**src/rtl/sprite_layer_generator.sv**
```systemverilog
// Object-layer generator: once per frame, fetches N_OBJ object records from RAM into shadow registers
// and commits them in a single cycle. Every pixel, it emits the colour and rotation of the highest-priority object hit.
module sprite_layer_generator #(
    parameter int unsigned N_OBJ     = 3,
    parameter int unsigned COORD_W   = 9,
    parameter int unsigned POS_W     = 7,
    parameter int unsigned POS_SHIFT = 2,
    parameter int unsigned ADDR_W    = 6,
    parameter int unsigned BASE_ADDR = 0,
    parameter int unsigned LOAD_LINE = 480
) (
    input  logic               i_clk,
    input  logic               i_rst_n,
    input  logic [COORD_W-1:0] i_x,
    input  logic [COORD_W-1:0] i_y,
    input  logic [7:0]         i_ram_data,
    output logic               o_ram_rd,
    output logic [ADDR_W-1:0]  o_ram_adress,
    output logic [5:0]         o_layer_data,
    output logic [1:0]         o_rotate,
    output logic               o_hit,
    output logic               o_busy
);
    localparam int unsigned N_BYTES = 4 * N_OBJ;
    localparam int unsigned CNT_W   = $clog2(N_BYTES + 1);
    localparam int unsigned EXT_W   = COORD_W + 1;

    typedef enum logic [1:0] {
        S_IDLE = 2'd0,
        S_LOAD = 2'd1,
        S_WAIT = 2'd2
    } state_t;

    state_t             state, state_d;
    logic [CNT_W-1:0]   cnt, cnt_d;
    logic [COORD_W-1:0] r_x, r_y;
    logic [7:0]         shadow [N_BYTES];
    logic [7:0]         active [N_BYTES];

    logic               trigger_c;
    logic               rd_d, busy_d;
    logic [ADDR_W-1:0]  addr_d;
    logic               capture_c, commit_c;
    logic [CNT_W-1:0]   capture_idx_c;
    logic [N_OBJ-1:0]   obj_hit_c;
    logic [5:0]         color_c;
    logic [1:0]         rot_c;
    logic               hit_c;

    assign trigger_c     = (r_x == '0) && (r_y == COORD_W'(LOAD_LINE));
    assign capture_idx_c = cnt - CNT_W'(1);

    // State register, registered coordinates and registered outputs
    always_ff @(posedge i_clk) begin
        if (!i_rst_n) begin
            state        <= S_IDLE;
            cnt          <= '0;
            r_x          <= '0;
            r_y          <= '0;
            o_ram_rd     <= 1'b0;
            o_ram_adress <= '0;
            o_busy       <= 1'b0;
            o_layer_data <= '0;
            o_rotate     <= '0;
            o_hit        <= 1'b0;
        end else begin
            state        <= state_d;
            cnt          <= cnt_d;
            r_x          <= i_x;
            r_y          <= i_y;
            o_ram_rd     <= rd_d;
            o_ram_adress <= addr_d;
            o_busy       <= busy_d;
            o_layer_data <= color_c;
            o_rotate     <= rot_c;
            o_hit        <= hit_c;
        end
    end

    // Shadow capture trails each read by one cycle; the last byte bypasses shadow straight into the commit
    always_ff @(posedge i_clk) begin
        if (!i_rst_n) begin
            for (int i = 0; i < int'(N_BYTES); i++) begin
                shadow[i] <= '0;
                active[i] <= '0;
            end
        end else begin
            if (capture_c) begin
                shadow[capture_idx_c] <= i_ram_data;
            end
            if (commit_c) begin
                for (int i = 0; i < int'(N_BYTES); i++) begin
                    active[i] <= (i == int'(N_BYTES) - 1) ? i_ram_data : shadow[i];
                end
            end
        end
    end

    // Next-state and load sequencing
    always_comb begin
        state_d   = state;
        cnt_d     = cnt;
        rd_d      = 1'b0;
        addr_d    = o_ram_adress;
        capture_c = 1'b0;
        commit_c  = 1'b0;
        case (state)
            S_IDLE: begin
                if (trigger_c) begin
                    state_d = S_LOAD;
                    cnt_d   = '0;
                    rd_d    = 1'b1;
                    addr_d  = ADDR_W'(BASE_ADDR);
                end
            end
            S_LOAD: begin
                cnt_d     = cnt + CNT_W'(1);
                capture_c = (cnt != '0);
                if (cnt == CNT_W'(N_BYTES)) begin
                    commit_c = 1'b1;
                    cnt_d    = cnt;
                    state_d  = S_WAIT;
                end else if (cnt != CNT_W'(N_BYTES - 1)) begin
                    rd_d   = 1'b1;
                    addr_d = ADDR_W'(BASE_ADDR) + ADDR_W'(cnt + CNT_W'(1));
                end
            end
            S_WAIT: begin
                if (!trigger_c) begin
                    state_d = S_IDLE;
                end
            end
            default: state_d = S_IDLE;
        endcase
        busy_d = (state_d == S_LOAD);
    end

    // Per-object coverage test in COORD_W+1 bits so extents past the screen edge clip instead of wrapping
    for (genvar k = 0; k < int'(N_OBJ); k++) begin : g_obj
        logic [EXT_W-1:0] x0, y0, x1, y1, px, py;
        assign px = EXT_W'(r_x);
        assign py = EXT_W'(r_y);
        assign x0 = EXT_W'(active[4*k][POS_W-1:0]) << POS_SHIFT;
        assign y0 = EXT_W'(active[4*k+1][POS_W-1:0]) << POS_SHIFT;
        assign x1 = x0 + ((EXT_W'(active[4*k+2][7:4]) + EXT_W'(1)) << POS_SHIFT);
        assign y1 = y0 + ((EXT_W'(active[4*k+2][3:0]) + EXT_W'(1)) << POS_SHIFT);
        assign obj_hit_c[k] = (active[4*k+3][5:0] != 6'd0) &&
                              (px >= x0) && (px < x1) && (py >= y0) && (py < y1);
    end

    // Lowest index wins: scan from the highest index so lower ones overwrite
    always_comb begin
        color_c = '0;
        rot_c   = '0;
        hit_c   = 1'b0;
        for (int k = int'(N_OBJ) - 1; k >= 0; k--) begin
            if (obj_hit_c[k]) begin
                color_c = active[4*k+3][5:0];
                rot_c   = active[4*k+3][7:6];
                hit_c   = 1'b1;
            end
        end
    end
endmodule

```
**config.mk**
```make
export PLATFORM = asap7
export DESIGN_NAME = sprite_layer_generator
export DESIGN_NICKNAME = d
export VERILOG_FILES = /design/src/rtl/sprite_layer_generator.sv
export SDC_FILE = /design/constraint.sdc
export NUM_CORES = 1
export LEC_CHECK = 0
export CORE_ASPECT_RATIO = 0.5
export CORE_UTILIZATION = 57
export CORNER = TC
export CTS_CLUSTER_DIAMETER = 30
export CTS_CLUSTER_SIZE = 40
export DETAILED_ROUTE_END_ITERATION = 6
export DONT_BUFFER_PORTS = 1
export PLACE_DENSITY = 0.84
export SLEW_MARGIN = 20
export SYNTH_ARGS = -nofsm -noshare
export SYNTH_HDL_FRONTEND = slang
export SYNTH_SLANG_ARGS = --single-unit
```
**constraint.sdc**
```tcl
# times in ps, capacitances in fF
create_clock -name i_clk -period 451 [get_ports i_clk]
set_input_delay 22.55 -clock i_clk [delete_from_list [all_inputs] [get_ports i_clk]]
set_output_delay 22.55 -clock i_clk [all_outputs]
set_load 1 [all_outputs]
```
# == Word level (Yosys, flattened, before mapping) ==
# Memory sizes are Yosys's and may differ from the RTL's.
# Cells that the tools add are included.
# classes
eq_ne,9
bitwise_logic,12
mux,49
addsub,15
reduce_logical,23
n_lt_le_gt_ge,12
# op_table
cell,n
8-bit 2-to-1 mux,13
9-bit by 7-bit adder with 10-bit output,6
9-bit by 10-bit < comparator with 1-bit output,6
9-bit greater-or-equal comparator,6
6-bit 2-to-1 mux,6
"4-bit by 1-bit adder with 5-bit output, second input constant",7
6-bit nonzero test,3
1-bit 2-to-1 mux,17
1-bit logical AND,13
2-bit 2-to-1 mux,6
4-bit 2-to-1 mux,3
1-bit bitwise OR,12
6-bit one-hot mux with 2 select lines,1
"9-bit equality test, second input constant",1
9-bit logical NOT,1
4-bit one-hot mux with 2 select lines,1
8-bit OR reduction,1
"2-bit != test, second input constant",3
2-bit one-hot mux with 3 select lines,1
"4-bit by 1-bit adder with 4-bit output, second input constant",1
"2-bit by 1-bit equality test with 1-bit output, second input constant",2
"4-bit equality test, second input constant",1
"4-bit != test, second input constant",1
4-bit AND reduction,1
other kinds (7),7
# word_totals
memories,2
reg_bits,41
ramBits,192
output_inout_bits,17
# mem_list
memory,depth,width,rd,rd_ports_with_merged_regs,wr,line_no,rtl
active,12,8,12,0,12,38,logic [7:0] active [N_BYTES];
shadow,12,8,11,0,12,37,logic [7:0] shadow [N_BYTES];

# == Depth between registers and ports, before layout ==
# Gate-level depths: netlist (run 1).
# An unclocked memory read counts as a cell.
# logic_depth
word_depth,10
ltp_mapped,17

# == Least setup slack after synthesis (run 1) ==
# No wires, ideal clock.
# synth_timing
path_kind,reg-to-reg
start,memory active[6][1] (netlist: active[0][49])
end,register o_layer_data[2]
path_stages_with_launch,17
setup_ps,17.8
slack_ps,-62.9
t_arrival_ps,496.1
path_cell_list,DFFHQNx1 BUFx2 NOR2x1 AO221x1 BUFx2 MAJx2 MAJx2 INVx1 FAx1 NOR2x1 AO21x1 AO221x1 AND3x1 AOI221x1 AOI211x1 AO22x1 OA221x2
# synth_lines
element,line_no,rtl
"start, declared",38,
"end signal, assigned",74,o_layer_data <= color_c;
"end, declared",19,"output logic [5:0] o_layer_data,"

==> summary.txt, run 1 <==
Run status
  – Outcome: finished, violations left
  – Failing checks: negative setup slack

Detailed routing
  – Antenna-violating nets left: 0
  – M4 routed WL: 727 microns
  – Vias per cell: slightly above 8
  – Vias: ~13000
  – Router iterations before antenna repair: 4
  – WL/cell: approximately 2.6 microns
  – DR WL M3: a little under 2000 microns
  – Drt drc: 0
  – M2 wire length: roughly 1100 microns
  – Highest routed layer: M6
  – Post-Route WL: ~3900 microns
  – Initial DRC count: ~440

Logic synthesis
  – Combinational family with the most area after synthesis: compound AO/OA/AOI/OAI gates
  – Synth Flop Type: DFFHQNx1
  – Sequential share of the synthesized area: approximately two fifths
  – Yosys top cell area share: 41.24%
  – Syn_nets: 1191
  – Synthesized instance count: between 1000 and 1500
  – Post-synth cell types: 42
  – Ys async rst share: 0%
  – Number of synthesized register bits: ~210
  – Ranking of synthesized cells by area: DFFHQNx1, AND3x1, AO21x1
  – Avg Cell Area, Syn: 0.1300 sq um
  – Synth Cell Area: about 150 sq um
  – Compound-Gate Fraction of Synth Area: about a quarter
  – Yosys warnings: 2
  – Post-synth top area cell: DFFHQNx1
  – Xor/xnor cell area share of the yosys netlist: under 10%
  – Post-synthesis simple-gate area fraction: ~15%
  – Adder-Cell Fraction of Synth Area: between 3 and 4%

Global route
  – Global-route wire length before repair: between 5000 and 6000 microns
  – Congestion Overflow GR: 0
  – Pin count of the biggest net entering global routing: between 100 and 150
  – Number of global-route vias before repair: 11380
  – Total GRT Usage: a little over an eighth

STA
  – WHS: about 1 ps
  – Max-slew violations: 0
  – Final period util: 117.0%
  – Fmax: 1.894 GHz
  – Final Hold Vio Count: 0
  – RSZ-0062 raised after global routing: yes
  – Final setup vio count: 9
  – Final worst setup slack: -76.89 ps
  – Slew HR: 45.59%
  – Fin crit period: around 530 ps
  – Measured slew at the worst slew-check pin: ~170 ps
  – Clk_skew: between 9 and 10 ps

Critical path
  – Cell Chain, Critical Path: BUFx3, AO221x1, FAx1, INVx1, FAx1, FAx1, BUFx3, NAND2x2, BUFx3, AND4x1, OR3x1, OA21x2, OA22x2, NAND2x2, OA221x2
  – CP Data Arrival Time: between 500 and 600 ps
  – Slowest cell on crit path: DFFHQNx1
  – CP Class: flop to flop
  – CP Capture Type: flop
  – Worst path max stage delay: roughly 66 ps
  – CP Data Required Time: about 520 ps
  – Startpoint class of the critical path: flop
  – Critical path peak fanout: 8

Power and ir drop
  – Worst IR Drop VDD: about 4.3 mV
  – PD cells: around 5200 mW/mm^2
  – Static leakage: about 180 nW
  – Tot Pwr: 0.0009228 W

Cells and area
  – Ant diodes: 0
  – Nets: 1488
  – Share of cells above drive strength 1: between 30% and 40%
  – Synth-to-Final Area Change: 18.49%
  – Layout Cells excl Fill: between 1500 and 2000

Place
  – PortBufs: 0
  – GP Congestion: 0.6037
  – DP HPWL: between 2000 and 2500 microns
  – Placed instance count: between 1000 and 1500

Floorplanning
  – Die Height: 13.44 microns
  – I/O pins: 45
  – DIE AREA: 334.4 sq um
  – Starting Density: between 50 and 60%
  – Cell Rows: between 40 and 50
  – Die width: roughly 25 microns
  – Core ar.: between 200 and 300 sq um

Min path
  – Min-Delay Path Class: input pin to flop

Job
  – Max cap viols: 0

Clocking
  – Worst skew pair latency: 79 ps
  – TritonCTS buffer count: 9
  – Max Root-Sink Buffers: 3
  – Clock-pin slew on the worst setup and hold paths: 27 ps
  – CTS H-tree depth: 1
  – Sink Count: roughly 210
  – Clk root buf: BUFx8
  – CTS tree: built
-- sequential cells by signal, summed over array words and instances (netlist names) --
register / flops
o_hit: 1
r_x: 9
shadow: 82
state: 2
cnt: 4
r_y: 9
o_layer_data: 6
o_ram_rd: 1
o_rotate: 2
o_ram_adress: 5
active: 90
-- metrics by stage --
| stage | setup slack, ps | utilization (%) | setup TNS, ps | instance area (sq um) |
|---|---|---|---|---|
| after CTS | -56.09 | 67.51 | -470.0 | 174.9 |
| after detailed placement | -57.82 | 58.90 | -498.2 | 152.6 |
| after floorplan | -46.81 | - | -402.4 | 149.3 |
| after global routing | -80.40 | 68.25 | -683.8 | 176.8 |
| final | -76.89 | 68.25 | -648.3 | 176.8 |
| after global placement | -48.41 | 58.90 | -413.6 | 152.6 |
-- critical path, delay by kind of cell (launching register included) --
kind,cells,cell delay [ps]
buffers and inverters,4,100
adder cells (fa/ha/maj),3,116
AND/OR/NAND/NOR,4,95
flip-flops,1,66
AO/OA/AOI/OAI,4,141
-- per-layer routing --
| metal | vias up | global-route usage (%) |
|---|---|---|
| M1 | 4538 | - |
| M2 | 6537 | 30.46 |
| M3 | 1403 | 28.52 |
| M4 | 134 | 3.191 |
| M5 | 4 | 1.920 |
| M6 | 0 | 0 |
| M7 | - | 0 |
-- logic make-up after synthesis --
kind of cell / after synthesis
fa+ha+maj: 32
compound gates: 333
xor+xnor: 35
flops: 211
buf+inv: 285
simple gates: 251
other cells: 1
-- worst paths after layout --
path	startpoint	end	slack [ps]	cells past startpoint
min reg2reg	shadow[2][5]	active[0][21]	46	1
min	i_rst_n	cnt[3]	1	2
max	active[0][21]	o_layer_data[5]	-77	15
max reg2reg	active[0][21]	o_layer_data[5]	-77	15
-- cell type report --
type / count / area, sq um
inverter: 208 / 9.127
multi-input combinational: 653 / 72.91
fill: 953 / 82.25
tap: 84 / 2.449
clock buffer: 9 / 2.449
clock inverter: 1 / 0.5540
sequential: 211 / 61.53
timing repair buffer: 361 / 27.72
tie: 1 / 0.04374
-- cell usage in the layout (no fill, tap or decap), drive strengths merged, types with 19 or more instances in the layout --
cell type and instances:
XNOR2 26, INV 208, BUF 370, AND2 43
NOR2 23, AO21 112, AND3 119, NAND2 30
DFFHQN 211, OAI22 23, OA21 29, AO32 72
AO22 19
-- Yosys cell counts (all sizes together), types with 7 or more instances --
cell / n
DFFHQN: 211
INV: 208
AND3: 119
AO21: 112
BUF: 77
AO32: 72
AND2: 43
NAND2: 30
OA21: 29
XNOR2: 26
NOR2: 23
OAI22: 23
AO22: 19
MAJ: 17
OA211: 16
FA: 15
AO221: 14
AOI22: 13
OR3: 12
XOR2: 9
AND4: 8
OA221: 8
OAI21: 7
-- what timing repair did --
action	4_1_cts	5_1_grt
pin swaps	17	3
hold buffers	253	24
hold endpoints to repair	128	14
cloned	2	0
setup endpoints to repair	9	9
setup buffers	6	2
gates resized for setup	1	0
-- where the power goes --
| part | total [W] | internal, W | switching [W] |
|---|---|---|---|
| logic | 0.0000600 | 0.0000296 | 0.0000302 |
| registers | 0.000557 | 0.000551 | 0.00000547 |
| clock network | 0.000306 | 0.000122 | 0.000184 |
| total | 0.000923 | 0.000703 | 0.000220 |
(Power assumes the default switching activity.)
==> run 2: changes to the inputs <==
--- a/config.mk
+++ b/config.mk
@@ -12,6 +12,8 @@
 export CTS_CLUSTER_SIZE = 40
 export DETAILED_ROUTE_END_ITERATION = 6
 export DONT_BUFFER_PORTS = 1
+export HOLD_SLACK_MARGIN = 3.0
+export MAX_ROUTING_LAYER = M5
 export PLACE_DENSITY = 0.84
 export SLEW_MARGIN = 20
 export SYNTH_ARGS = -nofsm -noshare
==> run 2 against run 1 <==
  * The run ends with negative hold slack, negative setup slack unresolved
  * Clock skew rose by 3.5 ps
  * Non-clock buffer count rose by 9
  * Clock-buffer cell count did not move
  * Largest cell class unchanged
  * Highest routed layer is now M5
==> summary.txt, run 2 (synthesis results as in run 1) <==
Run status
  – Outcome: finished, violations left (unchanged)
  – Failing checks: negative hold slack, negative setup slack (was negative setup slack)

STA
  – Final worst setup slack: -81.45 ps (was -76.89 ps)
  – Max-slew violations: 0 (unchanged)
  – Fmax: 1.878 GHz (was 1.894 GHz)
  – Clk_skew: 12.58 ps (was 9.045 ps)
  – Final Hold Vio Count: 1 (was 0)
  – Final setup vio count: 9 (unchanged)
  – Measured slew at the worst slew-check pin: 189.2 ps (was 174.1 ps)
  – Final period util: 118.1% (was 117.0%)
  – RSZ-0062 raised after global routing: yes (unchanged)
  – Slew HR: 40.88% (was 45.59%)
  – WHS: -0.2889 ps (was 1.019 ps)
  – Fin crit period: 532.4 ps (was 527.9 ps)

Cells and area
  – Share of cells above drive strength 1: 37.99% (was 37.53%)
  – Fill cells: 948 (was 953)
  – Ant diodes: 0 (unchanged)
  – Synth-to-Final Area Change: 18.95% (was 18.49%)
  – Area of the multi-input gates: 72.93 sq um (was 72.91 sq um)
  – Commonest non-fill, non-tap cells in the layout: BUFx2, DFFHQNx1, INVx1, AND3x1, AO21x1 (unchanged)
  – Area taken by flip-flops and latches: 61.53 sq um (unchanged)
  – Reg with most FFs: active (unchanged)
  – Post-Route Utilization: 68.51% (was 68.25%)
  – Nets: 1497 (was 1488)
  – Layout Cells excl Fill: 1537 (was 1528)
  – Max reg flops: 90 (unchanged)
  – Commonest non-fill, non-tap cell in the layout: BUFx2 (unchanged)
  – Top flop regs: active x90, shadow x82 (unchanged)

Global route
  – Global-route wire length before repair: 5662 microns (was 5727 microns)
  – Number of global-route vias before repair: 11160 (was 11380)
  – Congestion Overflow GR: 0 (unchanged)
  – Pin count of the biggest net entering global routing: 124 (unchanged)
  – Total GRT Usage: 17.13% (was 13.28%)

Critical path
  – Startpoint class of the critical path: flop (unchanged)
  – Most frequent CP cell: FAx1
  – CP Capture Type: flop (unchanged)
  – Critical path peak fanout: 8 (unchanged)
  – Slowest cell on crit path: DFFHQNx1 (unchanged)
  – CP Data Required Time: 511 ps (was 523 ps)
  – R2r startpoint: active[0][21] (unchanged)
  – Cell Chain, Critical Path: NOR2x1, AO221x1, FAx1, INVx1, FAx1, FAx1, OR2x2, AO21x1, AND3x1, OA22x2, OR3x1, OA21x2, OA22x2, NAND2x2, OA221x2 (was BUFx3, AO221x1, FAx1, INVx1, FAx1, FAx1, BUFx3, NAND2x2, BUFx3, AND4x1, OR3x1, OA21x2, OA22x2, NAND2x2, OA221x2)
  – Cell family with most CP delay: compound AO/OA/AOI/OAI gates (unchanged)
  – CP Data Arrival Time: 593 ps (was 600 ps)
  – Worst Path Buf+Inv: 1 (was 4)
  – R2r worst-path depth: 15 (unchanged)
  – Reg2Reg Setup Slack: -81 ps (was -77 ps)
  – Worst path max stage delay: 67 ps (was 66 ps)
  – R2r endpoint: o_layer_data[2] (was o_layer_data[5])
  – CP Class: flop to flop (unchanged)

Detailed routing
  – Router iterations before antenna repair: 4 (unchanged)
  – M4 routed WL: 724 microns (was 727 microns)
  – M2 wire length: 1149 microns (was 1148 microns)
  – Vias: 12730 (was 12620)
  – Initial DRC count: 473 (was 435)
  – Drt drc: 0 (unchanged)
  – Post-Route WL: 4034 microns (was 3934 microns)
  – WL/cell: 2.625 microns (was 2.575 microns)
  – DR WL M3: 2012 microns (was 1951 microns)
  – Vias per cell: 8.283 (was 8.257)
  – Antenna-violating nets left: 0 (unchanged)

Floorplanning
  – Core ar.: 259.0 sq um (unchanged)
  – I/O pins: 45 (unchanged)
  – Cell Rows: 42 (unchanged)
  – DIE AREA: 334.4 sq um (unchanged)
  – Die width: 24.88 microns (unchanged)
  – Die Height: 13.44 microns (unchanged)
  – Starting Density: 57.60% (unchanged)

Power and ir drop
  – Static leakage: 186.5 nW (was 184.8 nW)
  – Worst IR Drop VDD: 3.969 mV (was 4.293 mV)
  – PD cells: 5195 mW/mm^2 (was 5220 mW/mm^2)

Place
  – Placed instance count: 1232 (was 1231)
  – PortBufs: 0 (unchanged)
  – Pre-CTS WS: -60.23 ps (was -57.82 ps)
  – DP HPWL: 2287 microns (was 2245 microns)
  – GP Congestion: 0.6870 (was 0.6037)

Clocking
  – CTS tree: built (unchanged)
  – Worst skew pair latency: 81 ps (was 79 ps)
  – CTS H-tree depth: 1 (unchanged)
  – Sink Count: 211 (unchanged)
  – Clock-pin slew on the worst setup and hold paths: 42 ps (was 27 ps)
  – TritonCTS buffer count: 9 (unchanged)
  – Max Root-Sink Buffers: 3 (unchanged)
  – Clk root buf: BUFx8 (unchanged)

Min path
  – Hold endpoint: active[0][94] (was cnt[3])
  – Min-Delay Path Class: input pin to flop (unchanged)
  – Hold Path Depth: 3 (was 2)
  – Hold Startpoint: i_ram_data[6] (was i_rst_n)

Job
  – Max cap viols: 0 (unchanged)
[run 2: worst min-delay path, delay by kind of cell]
kind	cells	cell delay, ps
AOI/OAI and AO/OA	1	31
buffers and inverters	2	49
[run 2: worst max-delay path by stage]
stage,from,endpoint,depth (start not counted)
final,active[0][21],o_layer_data[2],15
after global routing,active[0][21],o_layer_data[2],15
after CTS,active[0][21],o_layer_data[5],15
after detailed placement,active[0][20],o_layer_data[5],14
after global placement,active[0][17],o_layer_data[5],13
after floorplan,active[0][41],o_layer_data[2],15
[run 2: repair_timing]
| action | CTS | global route |
|---|---|---|
| pin swaps | 14 | 4 |
| hold buffers | 254 | 31 |
| setup buffers | 6 | 2 |
| gates cloned | 2 | 0 |
| resized for setup | 1 | 1 |
| setup endpoints to repair | 9 | 9 |
| hold endpoints to repair | 128 | 28 |
[run 2: stage by stage]
stage | TNS (ps) | power, W | cell area [sq um]
floorplan | -402.4 | 0.0006171 | 149.3
global placement | -410.7 | 0.0006132 | 152.7
detailed placement | -524.9 | 0.0006137 | 152.7
CTS | -503.5 | 0.0009095 | 175.0
global route | -708.5 | 0.0009320 | 177.5
finish | -640.3 | 0.0009220 | 177.5
[run 2: where the power goes]
part / leakage [nW] / total (W) / switching (W) / internal, W
registers: 46.3 / 0.000556 / 0.00000546 / 0.000551
logic: 136 / 0.0000595 / 0.0000302 / 0.0000292
clock network: 4.30 / 0.000306 / 0.000184 / 0.000122
total: 187 / 0.000922 / 0.000220 / 0.000702
[run 2: cell type report]
cell class | instances | area share [%]
clock buffers | 9 | 1.380
clock inverters | 1 | 0.3122
inverters | 208 | 5.143
multi-input cells | 653 | 41.09
flip-flops and latches | 211 | 34.67
well taps | 84 | 1.380
tie cells | 1 | 0.02465
repair buffers | 370 | 16.00
[run 2: layer usage]
metal  share of wire (%)  GRT usage (%)  vias to the layer above
M5                   3.6          1.646                        0
M6                     0              -                        0
M1                     -              -                     4557
M7                     0              -                        -
M4                    18          4.015                      166
M3                    50          28.86                     1330
M2                    28          28.89                     6678
